## src/rtl/lsu_pkg.sv

```systemverilog
// Shared definitions for the load/store alignment unit: access-size
// encodings, FSM state type and small helpers for byte counts and
// load-data extension.
package lsu_pkg;

    localparam logic [1:0] SZ_BYTE = 2'b00;
    localparam logic [1:0] SZ_HALF = 2'b01;
    localparam logic [1:0] SZ_WORD = 2'b10;

    typedef enum logic {
        ST_IDLE   = 1'b0,
        ST_SECOND = 1'b1
    } lsu_state_e;

    // Number of bytes touched by an access of the given size (1, 2 or 4).
    function automatic logic [2:0] nbytes(input logic [1:0] size);
        logic [2:0] n;
        case (size)
            SZ_BYTE: n = 3'd1;
            SZ_HALF: n = 3'd2;
            default: n = 3'd4;
        endcase
        return n;
    endfunction

    // Sign- or zero-extend right-aligned load data to 32 bits.
    function automatic logic [31:0] extend(input logic [31:0] d,
                                           input logic [1:0]  size,
                                           input logic        uns);
        logic [31:0] r;
        case (size)
            SZ_BYTE: r = {{24{d[7] & ~uns}}, d[7:0]};
            SZ_HALF: r = {{16{d[15] & ~uns}}, d[15:0]};
            default: r = d;
        endcase
        return r;
    endfunction

endpackage

```

## src/rtl/lsu_lane_merge.sv

```systemverilog
// Byte-lane merge for stores: lanes offset_i .. offset_i+count_i-1 of the
// old word are replaced by consecutive bytes of data_i starting at byte
// start_i. Lanes outside that window keep their old value.
module lsu_lane_merge (
    input  logic [31:0] old_i,
    input  logic [31:0] data_i,
    input  logic [1:0]  offset_i,
    input  logic [2:0]  count_i,
    input  logic [1:0]  start_i,
    output logic [31:0] merged_o
);

    logic [3:0][7:0] data_b;
    assign data_b = data_i;

    for (genvar gi = 0; gi < 4; gi++) begin : g_lane
        logic       in_range;
        logic [1:0] src;
        // Lane is written when it falls inside [offset, offset+count).
        assign in_range = (3'(gi) >= {1'b0, offset_i}) &&
                          (3'(gi) < ({1'b0, offset_i} + count_i));
        // Source byte index; modulo-4 arithmetic is exact inside the window.
        assign src = start_i + 2'(gi) - offset_i;
        assign merged_o[8*gi +: 8] = in_range ? data_b[src] : old_i[8*gi +: 8];
    end

endmodule

```

## src/rtl/lsu_align.sv

```systemverilog
// MEM-stage load/store alignment unit. Converts byte-addressed requests
// into word accesses on a word-indexed data memory, merging store bytes
// and extracting/extending load bytes. Accesses that cross a word
// boundary take two memory cycles with a one-cycle stall.
// Build option: define LSU_MISALIGN_TRAP_EN to trap crossing accesses
// (no memory access, misalign_trap pulse) instead of splitting them.
module lsu_align
    import lsu_pkg::*;
#(
    parameter int DMEM_ADDR_WIDTH = 10,
    parameter int DMEM_DEPTH      = 2**DMEM_ADDR_WIDTH
) (
    input  logic                       clk,
    input  logic                       reset_b,
    input  logic                       req_valid,
    input  logic [31:0]                req_addr,
    input  logic [31:0]                req_wdata,
    input  logic                       req_read,
    input  logic                       req_write,
    input  logic [1:0]                 req_size,
    input  logic                       req_unsigned,
    output logic                       stall,
    output logic                       rsp_valid,
    output logic [31:0]                rsp_rdata,
    output logic                       misalign_trap,
    output logic [DMEM_ADDR_WIDTH-1:0] dm_addr,
    output logic [31:0]                dm_din,
    output logic                       dm_mem_read,
    output logic                       dm_mem_write,
    output logic [1:0]                 dm_size,
    output logic                       dm_notsigned,
    input  logic [31:0]                dm_dout
);

    lsu_state_e                 state_q, state_d;
    logic                       store_q;
    logic [1:0]                 size_q;
    logic                       uns_q;
    logic [1:0]                 off_q;
    logic [DMEM_ADDR_WIDTH-1:0] waddr_q;
    logic [31:0]                wdata_q;
    logic [31:0]                ld_lo_q;
    logic                       rsp_valid_q;
    logic [31:0]                rsp_rdata_q;
`ifdef LSU_MISALIGN_TRAP_EN
    logic                       trap_q;
`endif

    logic                       is_store, is_load, active, crossing;
    logic [1:0]                 off;
    logic [2:0]                 nb;
    logic [DMEM_ADDR_WIDTH-1:0] w, w_next;
    logic [1:0]                 lo_bytes_q;
    logic [31:0]                ld_shift, ld_comb;
    logic [31:0]                mg_data, merged;
    logic [1:0]                 mg_off, mg_start;
    logic [2:0]                 mg_count;
    logic                       unused_addr;

    // Request decode; a store wins when read and write are both asserted.
    assign is_store = req_valid & req_write;
    assign is_load  = req_valid & req_read & ~req_write;
    assign active   = is_store | is_load;
    assign off      = req_addr[1:0];
    assign w        = req_addr[DMEM_ADDR_WIDTH+1:2];
    assign w_next   = (w == DMEM_ADDR_WIDTH'(DMEM_DEPTH - 1)) ? '0 : w + 1'b1;
    assign nb       = nbytes(req_size);
    assign crossing = ({1'b0, off} + nb) > 3'd4;
    assign unused_addr = ^req_addr[31:DMEM_ADDR_WIDTH+2];

    // Bytes of the access that landed in the first word (4 - off, off >= 1).
    assign lo_bytes_q = 2'd0 - off_q;
    assign ld_shift   = dm_dout >> {off, 3'b000};
    assign ld_comb    = ld_lo_q | (dm_dout << {lo_bytes_q, 3'b000});

    // Merge window: first (or only) half in IDLE, remainder in SECOND.
    always_comb begin
        mg_data  = req_wdata;
        mg_off   = off;
        mg_start = 2'd0;
        mg_count = crossing ? (3'd4 - {1'b0, off}) : nb;
        if (state_q == ST_SECOND) begin
            mg_data  = wdata_q;
            mg_off   = 2'd0;
            mg_start = lo_bytes_q;
            mg_count = nbytes(size_q) - {1'b0, lo_bytes_q};
        end
    end

    lsu_lane_merge u_merge (
        .old_i    (dm_dout),
        .data_i   (mg_data),
        .offset_i (mg_off),
        .count_i  (mg_count),
        .start_i  (mg_start),
        .merged_o (merged)
    );

    // Memory-side control and next state.
    always_comb begin
        state_d      = state_q;
        dm_addr      = '0;
        dm_mem_read  = 1'b0;
        dm_mem_write = 1'b0;
        stall        = 1'b0;
        case (state_q)
            ST_IDLE: begin
`ifdef LSU_MISALIGN_TRAP_EN
                if (active && !crossing) begin
                    dm_addr      = w;
                    dm_mem_read  = 1'b1;
                    dm_mem_write = is_store;
                end
`else
                if (active) begin
                    dm_addr      = w;
                    dm_mem_read  = 1'b1;
                    dm_mem_write = is_store;
                    stall        = crossing;
                    if (crossing) state_d = ST_SECOND;
                end
`endif
            end
            ST_SECOND: begin
                dm_addr      = waddr_q;
                dm_mem_read  = 1'b1;
                dm_mem_write = store_q;
                state_d      = ST_IDLE;
            end
            default: state_d = ST_IDLE;
        endcase
    end

    assign dm_din       = merged;
    assign dm_size      = SZ_WORD;
    assign dm_notsigned = 1'b0;

    // FSM state, captured split-access info and registered load response.
    always_ff @(posedge clk or negedge reset_b) begin
        if (!reset_b) begin
            state_q     <= ST_IDLE;
            store_q     <= 1'b0;
            size_q      <= 2'b00;
            uns_q       <= 1'b0;
            off_q       <= 2'b00;
            waddr_q     <= '0;
            wdata_q     <= '0;
            ld_lo_q     <= '0;
            rsp_valid_q <= 1'b0;
            rsp_rdata_q <= '0;
`ifdef LSU_MISALIGN_TRAP_EN
            trap_q      <= 1'b0;
`endif
        end else begin
            state_q     <= state_d;
            rsp_valid_q <= 1'b0;
`ifdef LSU_MISALIGN_TRAP_EN
            trap_q      <= 1'b0;
`endif
            case (state_q)
                ST_IDLE: begin
                    if (active && crossing) begin
`ifdef LSU_MISALIGN_TRAP_EN
                        trap_q <= 1'b1;
                        if (is_load) begin
                            rsp_valid_q <= 1'b1;
                            rsp_rdata_q <= '0;
                        end
`else
                        store_q <= is_store;
                        size_q  <= req_size;
                        uns_q   <= req_unsigned;
                        off_q   <= off;
                        waddr_q <= w_next;
                        wdata_q <= req_wdata;
                        ld_lo_q <= ld_shift;
`endif
                    end else if (is_load) begin
                        rsp_valid_q <= 1'b1;
                        rsp_rdata_q <= extend(ld_shift, req_size, req_unsigned);
                    end
                end
                ST_SECOND: begin
                    if (!store_q) begin
                        rsp_valid_q <= 1'b1;
                        rsp_rdata_q <= extend(ld_comb, size_q, uns_q);
                    end
                end
                default: ;
            endcase
        end
    end

    assign rsp_valid = rsp_valid_q;
    assign rsp_rdata = rsp_rdata_q;
`ifdef LSU_MISALIGN_TRAP_EN
    assign misalign_trap = trap_q;
`else
    assign misalign_trap = 1'b0;
`endif

endmodule

```

## config.mk

```make
export PLATFORM = ihp-sg13g2
export DESIGN_NAME = lsu_align
export DESIGN_NICKNAME = d
export VERILOG_FILES = /design/src/rtl/lsu_pkg.sv /design/src/rtl/lsu_lane_merge.sv /design/src/rtl/lsu_align.sv
export SDC_FILE = /design/constraint.sdc
export NUM_CORES = 1
export LEC_CHECK = 0
export BUFFER_PORTS_ARGS = -buffer_cell sg13g2_buf_4
export CAP_MARGIN = 15
export CORE_ASPECT_RATIO = 1.1
export CORE_MARGIN = 30
export CORE_UTILIZATION = 45
export DETAILED_ROUTE_END_ITERATION = 16
export GPL_TIMING_DRIVEN = 0
export PLACE_DENSITY = 0.79
export SYNTH_ARGS = -nofsm -noshare
export SYNTH_HDL_FRONTEND = slang
export SYNTH_SLANG_ARGS = --single-unit
```

## constraint.sdc

```tcl
create_clock -name clk -period 1.6 [get_ports clk]
set_input_delay 0.24 -clock clk [delete_from_list [all_inputs] [get_ports clk]]
set_output_delay 0.24 -clock clk [all_outputs]
set_load 0.005 [all_outputs]
```

## ihp-sg13g2_excerpts/config.mk

```make
# From ihp-sg13g2/config.mk (excerpt)
# A value set with ?= is a default, which the design's own settings replace.
export DONT_USE_CELLS += \
sg13g2_lgcp_1 \
sg13g2_sighold \
sg13g2_slgcp_1 \
sg13g2_dfrbp_2
export IO_PLACER_V ?= Metal2
export IO_PLACER_H ?= Metal3
export MIN_ROUTING_LAYER    ?= Metal2
export MAX_ROUTING_LAYER    ?= Metal5
```

## ihp-sg13g2_excerpts/tech.lef

```lef
# From ihp-sg13g2/lef/sg13g2_tech.lef (excerpt)
LAYER Metal1
  TYPE ROUTING ;
  DIRECTION HORIZONTAL ;
  PITCH 0.42 ;
  WIDTH 0.16 ;
END Metal1
LAYER Metal2
  TYPE ROUTING ;
  DIRECTION VERTICAL ;
  PITCH 0.48 ;
  WIDTH 0.20 ;
END Metal2
LAYER Metal3
  TYPE ROUTING ;
  DIRECTION HORIZONTAL ;
  PITCH 0.42 ;
  WIDTH 0.20 ;
END Metal3
LAYER Metal4
  TYPE ROUTING ;
  DIRECTION VERTICAL ;
  PITCH 0.48 ;
  WIDTH 0.20 ;
END Metal4
LAYER Metal5
  TYPE ROUTING ;
  DIRECTION HORIZONTAL ;
  PITCH 0.42 ;
  WIDTH 0.20 ;
END Metal5
# From ihp-sg13g2/lef/sg13g2_stdcell.lef (excerpt)
SITE CoreSite
  CLASS CORE ;
  SIZE 0.48 BY 3.78 ;
END CoreSite
```

## ihp-sg13g2_excerpts/setRC.tcl

```tcl
# From ihp-sg13g2/setRC.tcl (excerpt)
# kohm/um and pF/um, for estimates until the routed wires are extracted.
set_layer_rc -layer Metal2 -resistance 2.53519E-03 -capacitance 1.69121E-04
set_layer_rc -layer Metal3 -resistance 1.54329E-03 -capacitance 1.82832E-04
set_layer_rc -layer Metal4 -resistance 6.31424E-04 -capacitance 1.66454E-04
set_layer_rc -layer Metal5 -resistance 6.84051E-04 -capacitance 8.57431E-05
set_wire_rc -signal -resistance 2.07259E-03 -capacitance 1.73072E-04
set_wire_rc -clock -resistance 2.48603E-03 -capacitance 1.44812E-04
```

## ihp-sg13g2_excerpts/cells.lib

```liberty
/* Parts of the Liberty data used for synthesis and timing (excerpt, values as in the source).
   Cells: for some kinds of gate, the type with the most total area after synthesis of run 1. Some
   cells of the worst setup path after synthesis of run 1 are included. Some of that path's arcs
   have their delay table, in full. Of an arc's conditions, only those that set its delay on the
   path are kept. Everything else is left out. */
/* ihp-sg13g2/lib/sg13g2_stdcell_typ_1p20V_25C.lib */
library (sg13g2_stdcell_typ_1p20V_25C) {
  delay_model : table_lookup;
  capacitive_load_unit (1,pf);
  leakage_power_unit : "1pW";
  time_unit : "1ns";
  voltage_unit : "1V";
  nom_temperature : 25;
  nom_voltage : 1.2;
  operating_conditions (sg13g2_stdcell_typ_1p20V_25C) {
    process : 1;
    temperature : 25;
    voltage : 1.2;
  }
  lu_table_template (TIMING_DELAY_7x7ds1) {
    variable_1 : input_net_transition;
    variable_2 : total_output_net_capacitance;
  }
  cell (sg13g2_a21o_1) {
    area : 12.7008;
    pin (X) {
      direction : "output";
      function : "((A1*A2)+B1)";
      max_capacitance : 0.3;
      timing () {
        related_pin : "B1";
        timing_sense : positive_unate;
        timing_type : combinational;
        when : "(A1 * !A2)";
        cell_rise (TIMING_DELAY_7x7ds1) {
          index_1 ("0.0186, 0.0966, 0.174, 0.3294, 0.6408, 1.263, 2.5074");
          index_2 ("0.001, 0.0234, 0.039, 0.0648, 0.108, 0.18, 0.3");
          values ( \
            "0.0528939, 0.119182, 0.162454, 0.234033, 0.353477, 0.552233, 0.883901", \
            "0.0869486, 0.154797, 0.198204, 0.269648, 0.389098, 0.588219, 0.919637", \
            "0.1082, 0.178382, 0.221807, 0.293328, 0.412742, 0.611809, 0.94361", \
            "0.137853, 0.21279, 0.256154, 0.327663, 0.447181, 0.64617, 0.977618", \
            "0.178423, 0.263195, 0.306937, 0.377996, 0.497731, 0.696729, 1.02797", \
            "0.22932, 0.331993, 0.376173, 0.446838, 0.56613, 0.765371, 1.09687", \
            "0.294517, 0.42102, 0.470715, 0.5439, 0.663556, 0.86313, 1.19448" \
          );
        }
      }
    }
    pin (A1) {
      direction : "input";
      capacitance : 0.00271758;
      rise_capacitance : 0.00270998;
      fall_capacitance : 0.00272519;
    }
    pin (A2) {
      direction : "input";
      capacitance : 0.00280734;
      rise_capacitance : 0.00285139;
      fall_capacitance : 0.00276328;
    }
    pin (B1) {
      direction : "input";
      capacitance : 0.00263163;
      rise_capacitance : 0.00269596;
      fall_capacitance : 0.00256731;
    }
  }
  cell (sg13g2_a21oi_1) {
    area : 9.072;
    cell_leakage_power : 114.477;
    pin (Y) {
      direction : "output";
      function : "!((A1*A2)+B1)";
      max_capacitance : 0.3;
    }
    pin (A1) {
      direction : "input";
      capacitance : 0.00301392;
      rise_capacitance : 0.00298592;
      fall_capacitance : 0.00304192;
    }
    pin (A2) {
      direction : "input";
      capacitance : 0.00304949;
      rise_capacitance : 0.00309582;
      fall_capacitance : 0.00300316;
    }
    pin (B1) {
      direction : "input";
      capacitance : 0.00287829;
      rise_capacitance : 0.0029488;
      fall_capacitance : 0.00280779;
    }
  }
  cell (sg13g2_buf_8) {
    area : 23.5872;
    pin (X) {
      direction : "output";
      function : "A";
      max_capacitance : 2.4;
      timing () {
        related_pin : "A";
        timing_sense : positive_unate;
        timing_type : combinational;
        cell_fall (TIMING_DELAY_7x7ds1) {
          index_1 ("0.0186, 0.0966, 0.174, 0.3294, 0.6408, 1.263, 2.5074");
          index_2 ("0.001, 0.1872, 0.312, 0.5184, 0.864, 1.44, 2.4");
          values ( \
            "0.0630408, 0.128584, 0.164302, 0.222447, 0.319423, 0.480942, 0.749679", \
            "0.100198, 0.166951, 0.202729, 0.260967, 0.357986, 0.519298, 0.787991", \
            "0.124937, 0.193854, 0.229647, 0.287936, 0.384826, 0.546217, 0.814808", \
            "0.160674, 0.234479, 0.270332, 0.328381, 0.425315, 0.58644, 0.855168", \
            "0.209615, 0.292884, 0.329405, 0.386781, 0.483137, 0.643491, 0.912004", \
            "0.270826, 0.368124, 0.405768, 0.465241, 0.5607, 0.720198, 0.98756", \
            "0.347584, 0.465706, 0.509064, 0.569767, 0.666411, 0.82741, 1.09411" \
          );
        }
      }
    }
    pin (A) {
      direction : "input";
      capacitance : 0.00856578;
      rise_capacitance : 0.00870885;
      fall_capacitance : 0.00842272;
    }
  }
  cell (sg13g2_dfrbpq_1) {
    area : 48.9888;
    cell_leakage_power : 510.516;
    pin (Q) {
      direction : "output";
      function : "IQ";
      max_capacitance : 0.3;
    }
    pin (CLK) {
      direction : "input";
      capacitance : 0.00276968;
      rise_capacitance : 0.00296935;
      fall_capacitance : 0.00253673;
    }
    pin (D) {
      direction : "input";
      capacitance : 0.00141962;
      rise_capacitance : 0.00140953;
      fall_capacitance : 0.00142972;
    }
    pin (RESET_B) {
      direction : "input";
      capacitance : 0.00508666;
      rise_capacitance : 0.00509659;
      fall_capacitance : 0.00507838;
    }
    ff (IQ,IQN) {
      clear : "RESET_B'";
      clocked_on : "CLK";
      next_state : "D";
    }
  }
  cell (sg13g2_mux2_1) {
    area : 18.144;
    cell_leakage_power : 246.339;
    pin (X) {
      direction : "output";
      function : "(!S*A0)+(S*A1)";
      max_capacitance : 0.3;
      timing () {
        related_pin : "A0";
        timing_sense : positive_unate;
        timing_type : combinational;
        cell_fall (TIMING_DELAY_7x7ds1) {
          index_1 ("0.0186, 0.0966, 0.174, 0.3294, 0.6408, 1.263, 2.5074");
          index_2 ("0.001, 0.0234, 0.039, 0.0648, 0.108, 0.18, 0.3");
          values ( \
            "0.0971854, 0.171616, 0.209093, 0.267538, 0.363944, 0.523848, 0.790087", \
            "0.128783, 0.204304, 0.241968, 0.300432, 0.396833, 0.557041, 0.823281", \
            "0.152721, 0.23051, 0.268471, 0.327405, 0.423886, 0.583899, 0.850116", \
            "0.188436, 0.271403, 0.310242, 0.369712, 0.466601, 0.626813, 0.893201", \
            "0.238917, 0.332161, 0.371955, 0.432103, 0.529344, 0.689808, 0.956511", \
            "0.307178, 0.415934, 0.45792, 0.520382, 0.617178, 0.778138, 1.04525", \
            "0.401057, 0.532151, 0.580746, 0.646987, 0.747363, 0.908586, 1.17439" \
          );
        }
      }
    }
    pin (A0) {
      direction : "input";
      capacitance : 0.00278055;
      rise_capacitance : 0.00282301;
      fall_capacitance : 0.00273808;
    }
    pin (A1) {
      direction : "input";
      capacitance : 0.00288461;
      rise_capacitance : 0.0029269;
      fall_capacitance : 0.00284232;
    }
    pin (S) {
      direction : "input";
      capacitance : 0.00505031;
      rise_capacitance : 0.00509659;
      fall_capacitance : 0.00500403;
    }
  }
  cell (sg13g2_nand2_1) {
    area : 7.2576;
    cell_leakage_power : 81.2456;
    pin (Y) {
      direction : "output";
      function : "!(A*B)";
      max_capacitance : 0.3;
    }
    pin (A) {
      direction : "input";
      capacitance : 0.00288593;
      rise_capacitance : 0.00292764;
      fall_capacitance : 0.00284422;
    }
    pin (B) {
      direction : "input";
      capacitance : 0.00297812;
      rise_capacitance : 0.00309603;
      fall_capacitance : 0.0028602;
    }
  }
  cell (sg13g2_o21ai_1) {
    area : 9.072;
    cell_leakage_power : 126.64;
    pin (Y) {
      direction : "output";
      function : "!((A1+A2)*B1)";
      max_capacitance : 0.3;
    }
    pin (A1) {
      direction : "input";
      capacitance : 0.00337155;
      rise_capacitance : 0.00346418;
      fall_capacitance : 0.00327892;
    }
    pin (A2) {
      direction : "input";
      capacitance : 0.0033406;
      rise_capacitance : 0.00352754;
      fall_capacitance : 0.00315366;
    }
    pin (B1) {
      direction : "input";
      capacitance : 0.00320963;
      rise_capacitance : 0.00329962;
      fall_capacitance : 0.00311964;
    }
  }
}
```

# == Word level (Yosys, flattened, before mapping) ==
# Index checks and enable logic that the tools add are counted.
# op_classes
muxes,42
bitwise,13
shift,2
n_addsub,13
n_reduce_logical,8
eq_ne,6
n_lt_le_gt_ge,12
# ops
cell,n
32-bit case mux with 2 select lines,3
32-bit two-way mux,4
8-bit binary-select mux with 2-bit select,4
8-bit two-way mux,8
32-bit OR,1
32-bit by 5-bit left shift with 32-bit output,1
32-bit by 5-bit right shift with 32-bit output,1
10-bit two-way mux,2
10-bit case mux with 2 select lines,1
"2-bit by 3-bit < comparator with 1-bit output, second input constant",4
3-bit case mux with 2 select lines,2
"10-bit by 1-bit adder with 10-bit output, second input constant",1
"10-bit equality test, second input constant",1
1-bit two-way mux,9
3-bit two-way mux,3
1-bit case mux with 2 select lines,4
2-bit subtractor,4
1-bit bitwise AND,7
2-bit by 3-bit adder with 3-bit output,2
"1-bit by 3-bit < comparator with 1-bit output, first input constant",2
"2-bit by 3-bit < comparator with 1-bit output, first input constant",2
"2-bit != test, second input constant",3
"2-bit adder, second input constant",2
"2-bit by 1-bit equality test with 1-bit output, second input constant",2
14 further kinds,23
# totals
ff_bits,114
in_bits,104
output_inout_bits,82
word_cells,106

# == Logic depth before layout (Yosys ltp) ==
# Gate-level depths: netlist of run 1.
# logic_depth
ltp_word,10
depth_mapped,10
mapped_depth_nobuf,6

# == Cells and area by module ==
# A second synthesis of run 1 with hierarchy kept.
# hier_totals
cells_unflattened,865
area_unflattened_um2,14517.2
# by_module_without_submodules
module,area_each_um2,n_inst,cells_each,seq_area_each_um2
lsu_align,12419.8,1,738,5584.7
lsu_lane_merge,2097.4,1,127,0.0

# == Worst setup path before layout of run 1 ==
# OpenSTA, ideal clock, no wires.
# synth_path
kind,in2out
startpoint,input req_addr[0]
endpoint,output dm_din[0]
path_stages,8
t_arrival_ps,1173
setup_slack_ps,187
n_path_buf,3
t_required_ps,1360
path_cell_list,buf_8 -> buf_8 -> xnor2_1 -> nor2_1 -> a21o_1 -> buf_2 -> mux4_1 -> mux2_1
# synth_between
elab_chain_cells,8
word_cells_on_any_way,14
cone_classes,add/sub: 4; order compare: 3; mux: 6; reduce/logical: 1
# synth_rtl
element,line,text
"start, declared",lsu_align.sv:16,"input logic [31:0] req_addr,"
2-bit by 3-bit adder with 3-bit output,lsu_align.sv:68,"assign crossing = ({1'b0, off} + nb) > 3'd4;"
3-bit greater-than comparator,lsu_align.sv:68,
3-bit two-way mux,lsu_align.sv:81,"mg_count = crossing ? (3'd4 - {1'b0, off}) : nb;"
3-bit two-way mux,lsu_align.sv:82,if (state_q == ST_SECOND) begin
2-bit by 3-bit adder with 3-bit output,lsu_lane_merge.sv:21,"(3'(gi) < ({1'b0, offset_i} + count_i));"
1-bit by 3-bit < comparator with 1-bit output,lsu_lane_merge.sv:21,
1-bit logical AND,lsu_lane_merge.sv:20,"assign in_range = (3'(gi) >= {1'b0, offset_i}) &&"
8-bit two-way mux (*),lsu_lane_merge.sv:24,assign merged_o[8*gi +: 8] = in_range ? data_b[src] : old_i[8*gi +: 8];
"end, declared",lsu_align.sv:27,"output logic [31:0] dm_din,"
# Every way passes the cells marked *; elsewhere a longest branch is shown, timed or not. The select of a mux whose other input is x is not followed.

# == Worst setup path in the final report of run 1 ==
# layout_path
startpoint,register off_q[0]
endpoint,output dm_din[10]
# layout_between
elab_chain_cells,7
word_cells_on_any_way,12
cone_classes,add/sub: 5; order compare: 1; mux: 5; reduce/logical: 1
# layout_rtl
element,line,text
"start, declared",lsu_align.sv:39,logic [1:0] off_q;
"start signal, assigned",lsu_align.sv:145,off_q <= 2'b00;
"start signal, assigned",lsu_align.sv:173,off_q <= off;
1-bit by 2-bit subtractor with 2-bit output (*),lsu_align.sv:72,assign lo_bytes_q = 2'd0 - off_q;
3-bit by 2-bit subtractor with 3-bit output or 2-bit two-way mux (tied branches),"lsu_align.sv:86, lsu_align.sv:82",
3-bit two-way mux or 2-bit by 1-bit adder with 2-bit output (tied branches),"lsu_align.sv:82, lsu_lane_merge.sv:23",
2-bit by 3-bit adder with 3-bit output or 2-bit subtractor (tied branches),"lsu_lane_merge.sv:21, lsu_lane_merge.sv:23",
1-bit by 3-bit < comparator with 1-bit output or 8-bit binary-select mux with 2-bit select (tied branches),"lsu_lane_merge.sv:21, lsu_lane_merge.sv:24",
1-bit logical AND or 8-bit two-way mux (tied branches),"lsu_lane_merge.sv:20, lsu_lane_merge.sv:24",
8-bit two-way mux (*),lsu_lane_merge.sv:24,
# Marks and branches as above.

# == Cells and area after synthesis of run 1, for the excerpt's cell types ==
# synth_cells_by_type
cell_type,n,total_area_um2
dfrbpq_1,114,5584.7
mux2_1,145,2630.9
o21ai_1,66,598.8
a21oi_1,58,526.2
nand2_1,68,493.5
buf_8,8,188.7
a21o_1,6,76.2
other types (27),358,4498.4
total,823,14597.3

# == Slew, load and delay along the worst setup path after synthesis of run 1 ==
# OpenSTA, ideal clock, no wires.
# synth_launch
kind,in2out
port_arrival_ns,0.2400
# synth_arcs
cell_type,pins,edge_in_out,in_slew_ns,load_pF,arc_delay_ns,t_out_ns
buf_8,A to X,fall to fall,0.0000,0.0222,0.0616,0.3016
buf_8,A to X,fall to fall,0.0233,0.0407,0.0793,0.3808
xnor2_1,B to Y,fall to fall,0.0308,0.0028,0.0845,0.4654
nor2_1,B to Y,fall to rise,0.0392,0.0056,0.0696,0.5350
a21o_1,B1 to X,rise to rise,0.0683,0.0027,0.0796,0.6146
buf_2,A to X,rise to rise,0.0279,0.0786,0.1754,0.7900
mux4_1,S0 to X,rise to fall,0.1684,0.0027,0.2641,1.0541
mux2_1,A0 to X,fall to fall,0.0394,0.0050,0.1190,1.1731
# synth_path_end
t_arrival_ns,1.1731
t_required_ns,1.3600
setup_slack_ns,0.1869

==> flow_summary_export.csv, run 1 <==
group,metric,value,unit
run_status,status,"complete, but fails checks",
run_status,violations,"max-fanout violations, negative setup slack",
detailed_routing,detailedRoute.firstIterationViolations,753,
yosys,yosysTopAreaCell,"dfrbpq_1",
placed_design,hpwl,35.9,mm
floorplanning,rows,49,
timing,slew_headroom,85.7,%
floorplanning,ios,186,
yosys,synth_top_cell_area_share,38.3,%
clock_network,max-clock-path-buffers,3,
clock_network,cts_buffers,49,
yosys,yosysUniqueCellTypes,34,
detailed_routing,route.vias.total,8428,
power_and_ir_drop,power,0.0128,W
timing,report.final.setup_viol,45,
timing,finalHoldViolations,0,
global_route,grt_max_degree,17,
global_route,grt.overflow.total,0,
cells_and_area,diodes,0,
power_and_ir_drop,leakagePower,926,nW
floorplanning,tap_cells,0,
detailed_routing,drt-total-wl,48.4,mm
detailed_routing,route.detailed.drc,0,
worst_setup_path,cpPeakStageDelay,0.20,ns
detailed_routing,wl_per_cell,42.0,um
yosys,synth_most_common_cell,"mux2_1",
yosys,synth_ff_type,"dfrbpq_1",
yosys,ys_ff_latch,114,
global_route,gr-usage-metal4,1.70,%
yosys,netlist_top_cells_count,"mux2_1 (145), dfrbpq_1 (114), nand2_1 (68), o21ai_1 (66), a21oi_1 (58)",
global_route,grt_pass1_vias,8197,
global_route,antenna_found_initial,0,
global_route,grt.metal2_usage,26.7,%
cells_and_area,fillers,1447,
cells_and_area,instances_no_fill,1150,
worst_hold_path,hold_path_class,"in2reg",
yosys,synth-compound-area-share,12.2,%
floorplanning,initial_core_util,46.0,%
placed_design,placedCellCount,1050,
floorplanning,core_area,31700,um^2
yosys,syn_inst,823,
worst_setup_path,critPathKind,"reg2out",
global_route,grt_pass1_wl,67.5,mm
clock_network,clk_pin_slew,0.03,ns
yosys,ys_top_cells_by_area,"dfrbpq_1 (38%), mux2_1 (18%), mux4_1 (10%)",
detailed_routing,avgViaCountPerCell,7.33,
worst_setup_path,cp.arrival,1.84,ns
global_route,busiest_layer,"Metal2",
yosys,postSynthAreaPerCell,17.7,um^2
worst_setup_path,r2r_setup_slack,0,ns
placed_design,io_buffers,150,
cells_and_area,nNetsFinal,1242,
cells_and_area,regArea,5590,um^2
global_route,track_usage,10.6,%
yosys,synthMuxAreaShare,28.5,%
clock_network,cts_root_buf,"buf_8",
floorplanning,die_area,57700,um^2
floorplanning,fp.dieW,232,um
yosys,synth_xor_area_share,1.19,%
yosys,ys_seq_area_share,38.3,%
clock_network,htreeDepth,5,
worst_setup_path,end_kind,"primary output",
timing,skew,0.0176,ns
clock_network,cts_tree,"built",
yosys,synthSimpleGateAreaFrac,11.8,%
yosys,synth_warnings,1,
clock_network,cts.sinks,114,
timing,worst_pin_slew,0.359,ns
placed_design,gp_congestion,0.545,
yosys,syn_area,14600,um^2
yosys,synth_comb_area_leader,"multiplexers",
timing,rsz0062_at_grt,"true",
timing,layout_setup_ws,-0.478,ns
worst_setup_path,critPathRequiredTime,1.36,ns
worst_setup_path,critPathSlowestCell,"dfrbpq_2",
flow_run,drv_cap,0,
global_route,grt_use_metal3,15.3,%
timing,maxSlewViolCount,0,
worst_setup_path,crit_top_cell,"buf_8",
timing,min_period_over_period,130,%
worst_setup_path,startpoint_type,"register",
cells_and_area,area_growth,40.1,%
power_and_ir_drop,ir_drop,9490,uV
cells_and_area,drive_above_1_share,27.2,%
worst_setup_path,cp_max_fo,8,
timing,drv_fanout,1,
worst_setup_path,cp_cell_sequence,"buf_8 -> buf_8 -> or2_1 -> a21oi_1 -> a221oi_1 -> buf_1 -> nand3_1 -> nor2b_2 -> buf_8 -> mux2_1 -> buf_8",
power_and_ir_drop,powerDensity,624,nW/um^2
timing,max_freq,481,MHz
cells_and_area,utilization,64.5,%
detailed_routing,ant_nets,0,
timing,final.setup.tns,-13.70,ns
placed_design,pre_cts_ws,-0.790,ns
floorplanning,die_h,249,um
clock_network,clock_latency,0.38,ns
cells_and_area,multiInputGateArea,7900,um^2
detailed_routing,dr.pass1.iters,5,
timing,final.min_clock_period,2.08,ns
stage by stage:
step,area [um^2],hold slack (ns)
global route,20500,0.0121
finish,20500,0.0577
CTS,20200,0.0382
floorplan,14600,0.255
global placement,16800,0.265
detailed placement,17300,0.266
timing repair:
item	CTS	global route
endpoints found under the hold margin	0	1
hold buffers	0	1
setup buffers	30	19
pin swaps	15	9
resized for setup	151	36
endpoints found under the setup margin	84	56
cell families (layout without fill, tap and decap cells):
group                  Yosys count  count (layout)
flip-flops                     114             114
XOR/XNOR                        12              12
AO/OA/AOI/OAI                  179             179
other                            2               4
AND/OR/NAND/NOR                201             201
multiplexers                   185             185
buffers and inverters          130             455
path summary, 6_finish.rpt:
| check | depth (start not counted) | to | startpoint |
|---|---|---|---|
| setup / recovery | 11 | dm_din[10] | off_q[0]$_DFFE_PN0P_ |
| hold / removal | 2 | wdata_q[5]$_DFFE_PN0P_ | req_wdata[5] |
| setup reg to reg | 11 | rsp_rdata[25]$_DFFE_PN0P_ | off_q[1]$_DFFE_PN0P_ |
| hold reg to reg | 1 | ld_lo_q[28]$_DFFE_PN0P_ | ld_lo_q[28]$_DFFE_PN0P_ |
| min in group asynchronous | 2 | rsp_rdata[23]$_DFFE_PN0P_ | reset_b |
| max in group asynchronous | 4 | wdata_q[20]$_DFFE_PN0P_ | reset_b |
worst max-delay path: cells and delay by family (launching register included):
family / cells / cell delay [ns]
buffers and inverters: 5 / 0.48
and+or+nand+nor: 3 / 0.30
muxes: 1 / 0.17
AOI/OAI and AO/OA: 2 / 0.31
DFF: 1 / 0.20
report_power, final:
| group | internal [W] | total (W) | switching [W] |
|---|---|---|---|
| sequential | 0.00471 | 0.00500 | 0.000289 |
| combinational | 0.00200 | 0.00355 | 0.00155 |
| clock | 0.00299 | 0.00421 | 0.00123 |
flip-flops by register name, indices dropped and copies added, names as in the netlist:
| signal | cells |
|---|---|
| uns_q | 1 |
| rsp_rdata | 32 |
| wdata_q | 32 |
| ld_lo_q | 32 |
| store_q | 1 |
| state_q | 1 |
| rsp_valid | 1 |
| waddr_q | 10 |
| off_q | 2 |
| size_q | 2 |
cells in the final DEF (no fill, tap or decap), drive strengths merged:
| master | n |
|---|---|
| and2 | 35 |
| nor3 | 19 |
| dfrbpq | 114 |
| tielo | 3 |
| a21o | 6 |
| mux4 | 40 |
| nand2b | 4 |
| tiehi | 1 |
| a221oi | 13 |
| a22oi | 35 |
| or2 | 17 |
| xor2 | 6 |
| nand3b | 10 |
| o21ai | 66 |
| nor2 | 18 |
| nand2 | 68 |
| nor2b | 10 |
| a21oi | 59 |
| and3 | 2 |
| nand4 | 1 |
| inv | 58 |
| mux2 | 145 |
| nand3 | 17 |
| xnor2 | 6 |
| dlygate4sd3 | 1 |
| buf | 396 |
layer usage:
| layer | part of all wire (%) | vias to the layer above | wire [um] |
|---|---|---|---|
| Metal5 | 0.45 | - | 220 |
| Metal4 | 11 | 35 | 5510 |
| Metal3 | 40 | 650 | 19500 |
| Metal2 | 48 | 4018 | 23200 |
| Metal1 | - | 3725 | - |
layout make-up:
class / instances / share of cell area, %
Multi-Input combinational cell: 577 / 38.6
Sequential cell: 114 / 27.3
Timing Repair Buffer: 268 / 19.1
Clock buffer: 49 / 7.35
Buffer: 80 / 5.84
Inverter: 44 / 1.29
Clock inverter: 14 / 0.372
Tie cell: 4 / 0.142
(Power assumes the default switching activity.)
==> inputs of run 2 (changes only) <==
CORE_ASPECT_RATIO = 2   (was 1.1)
==> flow_summary_export.csv, run 2 (synthesis gave the netlist of run 1 again) <==
group,metric,value,unit
placed_design,hpwl,37.0,mm
clock_network,clk_pin_slew,0.03,ns
detailed_routing,wl_per_cell,42.5,um
timing,slew_headroom,86.0,%
power_and_ir_drop,powerDensity,623,nW/um^2
detailed_routing,wl_metal4,7.87,mm
global_route,grt.overflow.total,0,
worst_setup_path,cp_cell_sequence,"buf_8 -> buf_16 -> buf_16 -> mux2_1 -> a221oi_1 -> a22oi_1 -> o21ai_1 -> buf_8 -> mux2_2 -> buf_8",
worst_setup_path,critPathRequiredTime,1.36,ns
worst_hold_path,hold_path_class,"in2reg",
run_status,status,"complete, but fails checks",
cells_and_area,layout_common_cells,"buf_4 (151), mux2_1 (140), buf_1 (116)",
power_and_ir_drop,ir_drop,15500,uV
clock_network,cts.sinks,114,
timing,maxSlewViolCount,0,
clock_network,max-clock-path-buffers,3,
cells_and_area,nNetsFinal,1247,
detailed_routing,avgViaCountPerCell,7.33,
timing,report.final.setup_viol,58,
floorplanning,rows,67,
detailed_routing,drt-total-wl,49.0,mm
cells_and_area,final_common_cell,"buf_4",
power_and_ir_drop,leakagePower,950,nW
clock_network,cts_tree,"built",
worst_setup_path,crit_top_cell,"buf_8",
floorplanning,initial_core_util,45.5,%
worst_setup_path,critPathTopFamily,"buffers and inverters",
global_route,grt_use_metal3,13.8,%
floorplanning,core_area,32100,um^2
floorplanning,die_area,59000,um^2
global_route,track_usage,10.6,%
timing,worst_pin_slew,0.351,ns
timing,max_freq,494,MHz
detailed_routing,detailedRoute.firstIterationViolations,818,
placed_design,io_buffers,150,
global_route,grt_max_degree,17,
clock_network,cts_root_buf,"buf_8",
worst_setup_path,critPathKind,"reg2out",
worst_setup_path,cpPeakStageDelay,0.20,ns
detailed_routing,route.detailed.drc,0,
detailed_routing,metal3_length,18.4,mm
floorplanning,fp.dieW,187,um
run_status,violations,"max-fanout violations, negative setup slack",
clock_network,cts_buffers,49,
detailed_routing,wl_metal2,22.7,mm
timing,final.min_clock_period,2.03,ns
cells_and_area,multiInputGateArea,7960,um^2
timing,finalHoldViolations,0,
timing,rsz0062_at_grt,"true",
global_route,gr-usage-metal4,3.60,%
global_route,busiest_layer,"Metal2",
detailed_routing,dr.pass1.iters,5,
detailed_routing,ant_nets,0,
global_route,antenna_found_initial,0,
cells_and_area,fillers,1446,
timing,min_period_over_period,127,%
timing,final.setup.tns,-13.86,ns
worst_setup_path,critPathSlowestCell,"dfrbpq_1",
global_route,grt_pass1_vias,8229,
floorplanning,die_h,315,um
placed_design,pre_cts_ws,-0.898,ns
clock_network,htreeDepth,5,
flow_run,drv_cap,0,
worst_setup_path,path_buf_inv,5,
clock_network,clock_latency,0.38,ns
power_and_ir_drop,power,0.0128,W
floorplanning,tap_cells,0,
timing,skew,0.0102,ns
worst_setup_path,cp.arrival,1.79,ns
worst_setup_path,startpoint_type,"register",
cells_and_area,area_growth,40.5,%
worst_setup_path,end_kind,"primary output",
global_route,grt.metal2_usage,27.0,%
detailed_routing,route.vias.total,8465,
global_route,grt_pass1_wl,67.7,mm
cells_and_area,diodes,0,
timing,drv_fanout,1,
placed_design,gp_congestion,0.576,
floorplanning,ios,186,
timing,layout_setup_ws,-0.426,ns
cells_and_area,regArea,5590,um^2
worst_setup_path,cp_max_fo,8,
cells_and_area,drive_above_1_share,28.4,%
==> run 2: cell types whose count changed in the layout (fill, tap and decap cells not counted), sizes merged <==
cell | previous run | this run
buf | 396 | 402
dlygate4sd3 | 1 | 0
==> run 2: per-stage QoR <==
step / util [%] / std cells / cell area (um^2) / hold slack (ns)
2_1_floorplan: - / 825 / 14600 / 0.255
3_3_place_gp: 52.3 / 975 / 16800 / 0.264
3_5_place_dp: 54.0 / 1050 / 17300 / 0.266
4_1_cts: 62.1 / 1125 / 19900 / 0.0269
5_1_grt: 63.9 / 1155 / 20500 / 0.00526
6_report: 63.9 / 1155 / 20500 / 0.0455
==> run 2: worst reg2reg max path, stage by stage (launching register included) <==
cell      delay [ns]
dfrbpq_2        0.23
buf_1           0.09
buf_2           0.08
buf_1           0.08
mux2_1          0.16
a21o_1          0.15
buf_8           0.11
nand3b_1        0.20
buf_4           0.14
buf_8           0.08
buf_8           0.07
a21oi_1         0.08
a22oi_1         0.08
==> run 2: layout make-up <==
type / instances / area share (%)
multi-input cells: 577 / 38.8
clock inverters: 14 / 0.371
flip-flops and latches: 114 / 27.2
inverters: 44 / 1.29
tie cells: 4 / 0.141
plain buffers: 83 / 6.38
repair buffers: 270 / 18.4
clock buffers: 49 / 7.33
==> run 2: final timing paths <==
| check | startpoint | endpoint | slack [ns] | depth (start not counted) |
|---|---|---|---|---|
| worst min-delay path | req_addr[2] | waddr_q[0]$_DFFE_PN0P_ | 0.05 | 2 |
| min in group asynchronous | reset_b | waddr_q[9]$_DFFE_PN0P_ | 0.36 | 3 |
| worst max register to register | state_q$_DFF_PN0_ | rsp_rdata[19]$_DFFE_PN0P_ | -0.09 | 12 |
| worst max-delay path | off_q[1]$_DFFE_PN0P_ | dm_din[22] | -0.43 | 10 |
| max in group asynchronous | reset_b | ld_lo_q[14]$_DFFE_PN0P_ | 0.53 | 5 |
| worst min register to register | ld_lo_q[27]$_DFFE_PN0P_ | ld_lo_q[27]$_DFFE_PN0P_ | 0.27 | 1 |
==> run 2: timing repair <==
item | CTS | global route
setup buffers | 14 | 33
hold buffers | 0 | 0
gates resized for setup | 132 | 52
endpoints found under the hold margin | 0 | 0
setup endpoints to repair | 98 | 75
cloned | 0 | 0
pin swaps | 9 | 22
==> run 2: where the power goes <==
group | internal [W] | switching, W
Combinational | 0.00198 | 0.00157
Clock | 0.00299 | 0.00125
Sequential | 0.00471 | 0.000278
==> run 2: layer usage <==
metal	vias to the layer above	share of wire, %
Metal1	3738	-
Metal2	4023	46
Metal3	662	38
Metal4	42	16
Metal5	-	0.16
==> inputs of run 3 (changes only) <==
CORE_UTILIZATION = 35   (was 45)
PLACE_DENSITY = 0.66   (was 0.79)
TNS_END_PERCENT = 30   (was default)
clock period = 2.45 ns   (was 1.6 ns; I/O delays follow)
==> flow_summary_export.csv, run 3 (synthesis gave the netlist of run 1 again) <==
group,metric,value,unit
detailed_routing,route.vias.total,7899,
power_and_ir_drop,ir_drop,16900,uV
floorplanning,initial_core_util,35.3,%
detailed_routing,wl_metal2,22.6,mm
worst_setup_path,critPathKind,"in2out",
worst_setup_path,cp_cell_sequence,"buf_8 -> buf_8 -> buf_2 -> inv_4 -> buf_2 -> nor2_1 -> nor2_1 -> buf_4 -> buf_4 -> buf_4 -> mux4_1 -> mux2_1 -> mux2_1 -> buf_4",
global_route,track_usage,8.82,%
detailed_routing,drt-total-wl,47.6,mm
detailed_routing,dr.pass1.iters,5,
clock_network,cts_tree,"built",
placed_design,hpwl,39.3,mm
timing,maxSlewViolCount,0,
cells_and_area,instances_no_fill,1114,
worst_setup_path,critPathRequiredTime,2.08,ns
global_route,antenna_found_initial,0,
detailed_routing,route.detailed.drc,0,
clock_network,clk_pin_slew,0.02,ns
floorplanning,rows,76,
clock_network,cts.sinks,114,
placed_design,gp_congestion,0.548,
worst_setup_path,critPathTopFamily,"buffers and inverters",
cells_and_area,utilization,47.7,%
worst_setup_path,crit_top_cell,"buf_4",
clock_network,clock_latency,0.29,ns
placed_design,place_area,17300,um^2
worst_setup_path,cp.arrival,2.02,ns
clock_network,max-clock-path-buffers,3,
clock_network,cts_buffers,49,
timing,slew_headroom,82.9,%
worst_setup_path,cp_max_fo,8,
clock_network,htreeDepth,5,
placed_design,io_buffers,150,
cells_and_area,final_area,19700,um^2
timing,report.final.setup_viol,0,
detailed_routing,detailedRoute.firstIterationViolations,741,
timing,final.setup.tns,0,ns
floorplanning,fp.dieW,204,um
timing,max_freq,418,MHz
detailed_routing,ant_nets,0,
detailed_routing,wl_per_cell,42.8,um
floorplanning,tap_cells,0,
cells_and_area,layout_common_cells,"buf_4 (164), mux2_1 (145), dfrbpq_1 (113)",
timing,rsz0062_at_grt,"false",
flow_run,drv_cap,0,
timing,worst_pin_slew,0.430,ns
worst_setup_path,critPathSlowestCell,"mux4_1",
cells_and_area,nNetsFinal,1206,
worst_setup_path,path_buf_inv,9,
detailed_routing,metal3_length,19.2,mm
power_and_ir_drop,leakagePower,1520,nW
global_route,grt_pass1_wl,67.2,mm
timing,final.min_clock_period,2.39,ns
timing,min_period_over_period,97.6,%
placed_design,placedCellCount,1050,
clock_network,cts_root_buf,"buf_16",
worst_setup_path,cpPeakStageDelay,0.18,ns
worst_hold_path,hold_path_class,"in2reg",
floorplanning,die_h,349,um
cells_and_area,final_common_cell,"buf_4",
floorplanning,core_area,41400,um^2
cells_and_area,fillers,2398,
power_and_ir_drop,powerDensity,465,nW/um^2
detailed_routing,avgViaCountPerCell,7.09,
global_route,grt_pass1_vias,7979,
run_status,violations,"max-fanout violations",
floorplanning,ios,186,
detailed_routing,wl_metal4,5.77,mm
worst_setup_path,end_kind,"primary output",
cells_and_area,drive_above_1_share,24.1,%
cells_and_area,area_growth,35.1,%
run_status,status,"complete, but fails checks",
global_route,grt.overflow.total,0,
timing,skew,0.00414,ns
worst_setup_path,startpoint_type,"input pin",
cells_and_area,diodes,0,
floorplanning,die_area,71300,um^2
timing,finalHoldViolations,0,
timing,drv_fanout,1,
global_route,grt_max_degree,17,
==> run 3: worst paths after layout <==
check	start	to	slack, ns	cells past startpoint
hold reg to reg	ld_lo_q[28]$_DFFE_PN0P_	ld_lo_q[28]$_DFFE_PN0P_	0.27	1
hold / removal	req_write	store_q$_DFFE_PN0P_	0.27	3
max in group asynchronous	reset_b	rsp_rdata[10]$_DFFE_PN0P_	1.20	5
setup / recovery	req_addr[0]	dm_din[26]	0.06	14
min in group asynchronous	reset_b	wdata_q[2]$_DFFE_PN0P_	0.68	3
setup reg to reg	off_q[0]$_DFFE_PN0P_	rsp_rdata[19]$_DFFE_PN0P_	0.34	11
==> run 3: worst min-delay path, stage by stage <==
cell and delay (ns):
buf_4 0.07, nand3_1 0.04, nand2_1 0.04
==> run 3: final cells by class <==
class                   instances  area [um^2]  share of cell area (%)
multi-input cells             577         7840                    39.7
flip-flops and latches        114         5590                    28.3
repair buffers                226         2800                    14.2
clock buffers                  49         2220                    11.3
plain buffers                  86          918                    4.65
inverters                      44          254                    1.29
clock inverters                14         76.2                   0.386
tie cells                       4         29.0                   0.147
==> run 3: where the power goes <==
| group | internal, W | switching (W) |
|---|---|---|
| Clock | 0.00291 | 0.000962 |
| Sequential | 0.00308 | 0.000171 |
| Combinational | 0.00110 | 0.000949 |
==> run 3: through the flow <==
step | total power [W] | hold WS [ns] | setup WS, ns
finish | 0.00917 | 0.272 | 0.0590
global route | 0.00947 | 0.231 | 0.00140
CTS | 0.00919 | 0.235 | 0.0338
detailed placement | 0.00530 | 0.267 | -0.292
global placement | 0.00519 | 0.264 | 0.397
floorplan | 0.00436 | 0.255 | 0.782
==> run 3: what timing repair did <==
item / CTS / global route
pin swaps: 0 / 0
hold buffers: 0 / 0
gates cloned: 0 / 0
setup buffers: 0 / 1
resized for setup: 18 / 8
setup endpoints to repair: 40 / 33
==> run 3: per-layer routing <==
| metal | global-route usage (%) | up-vias | part of all wire [%] |
|---|---|---|---|
| Metal1 | - | 3643 | - |
| Metal2 | 22.1 | 3775 | 47 |
| Metal3 | 12.5 | 461 | 40 |
| Metal4 | 1.99 | 20 | 12 |
| Metal5 | 0 | - | 0.10 |
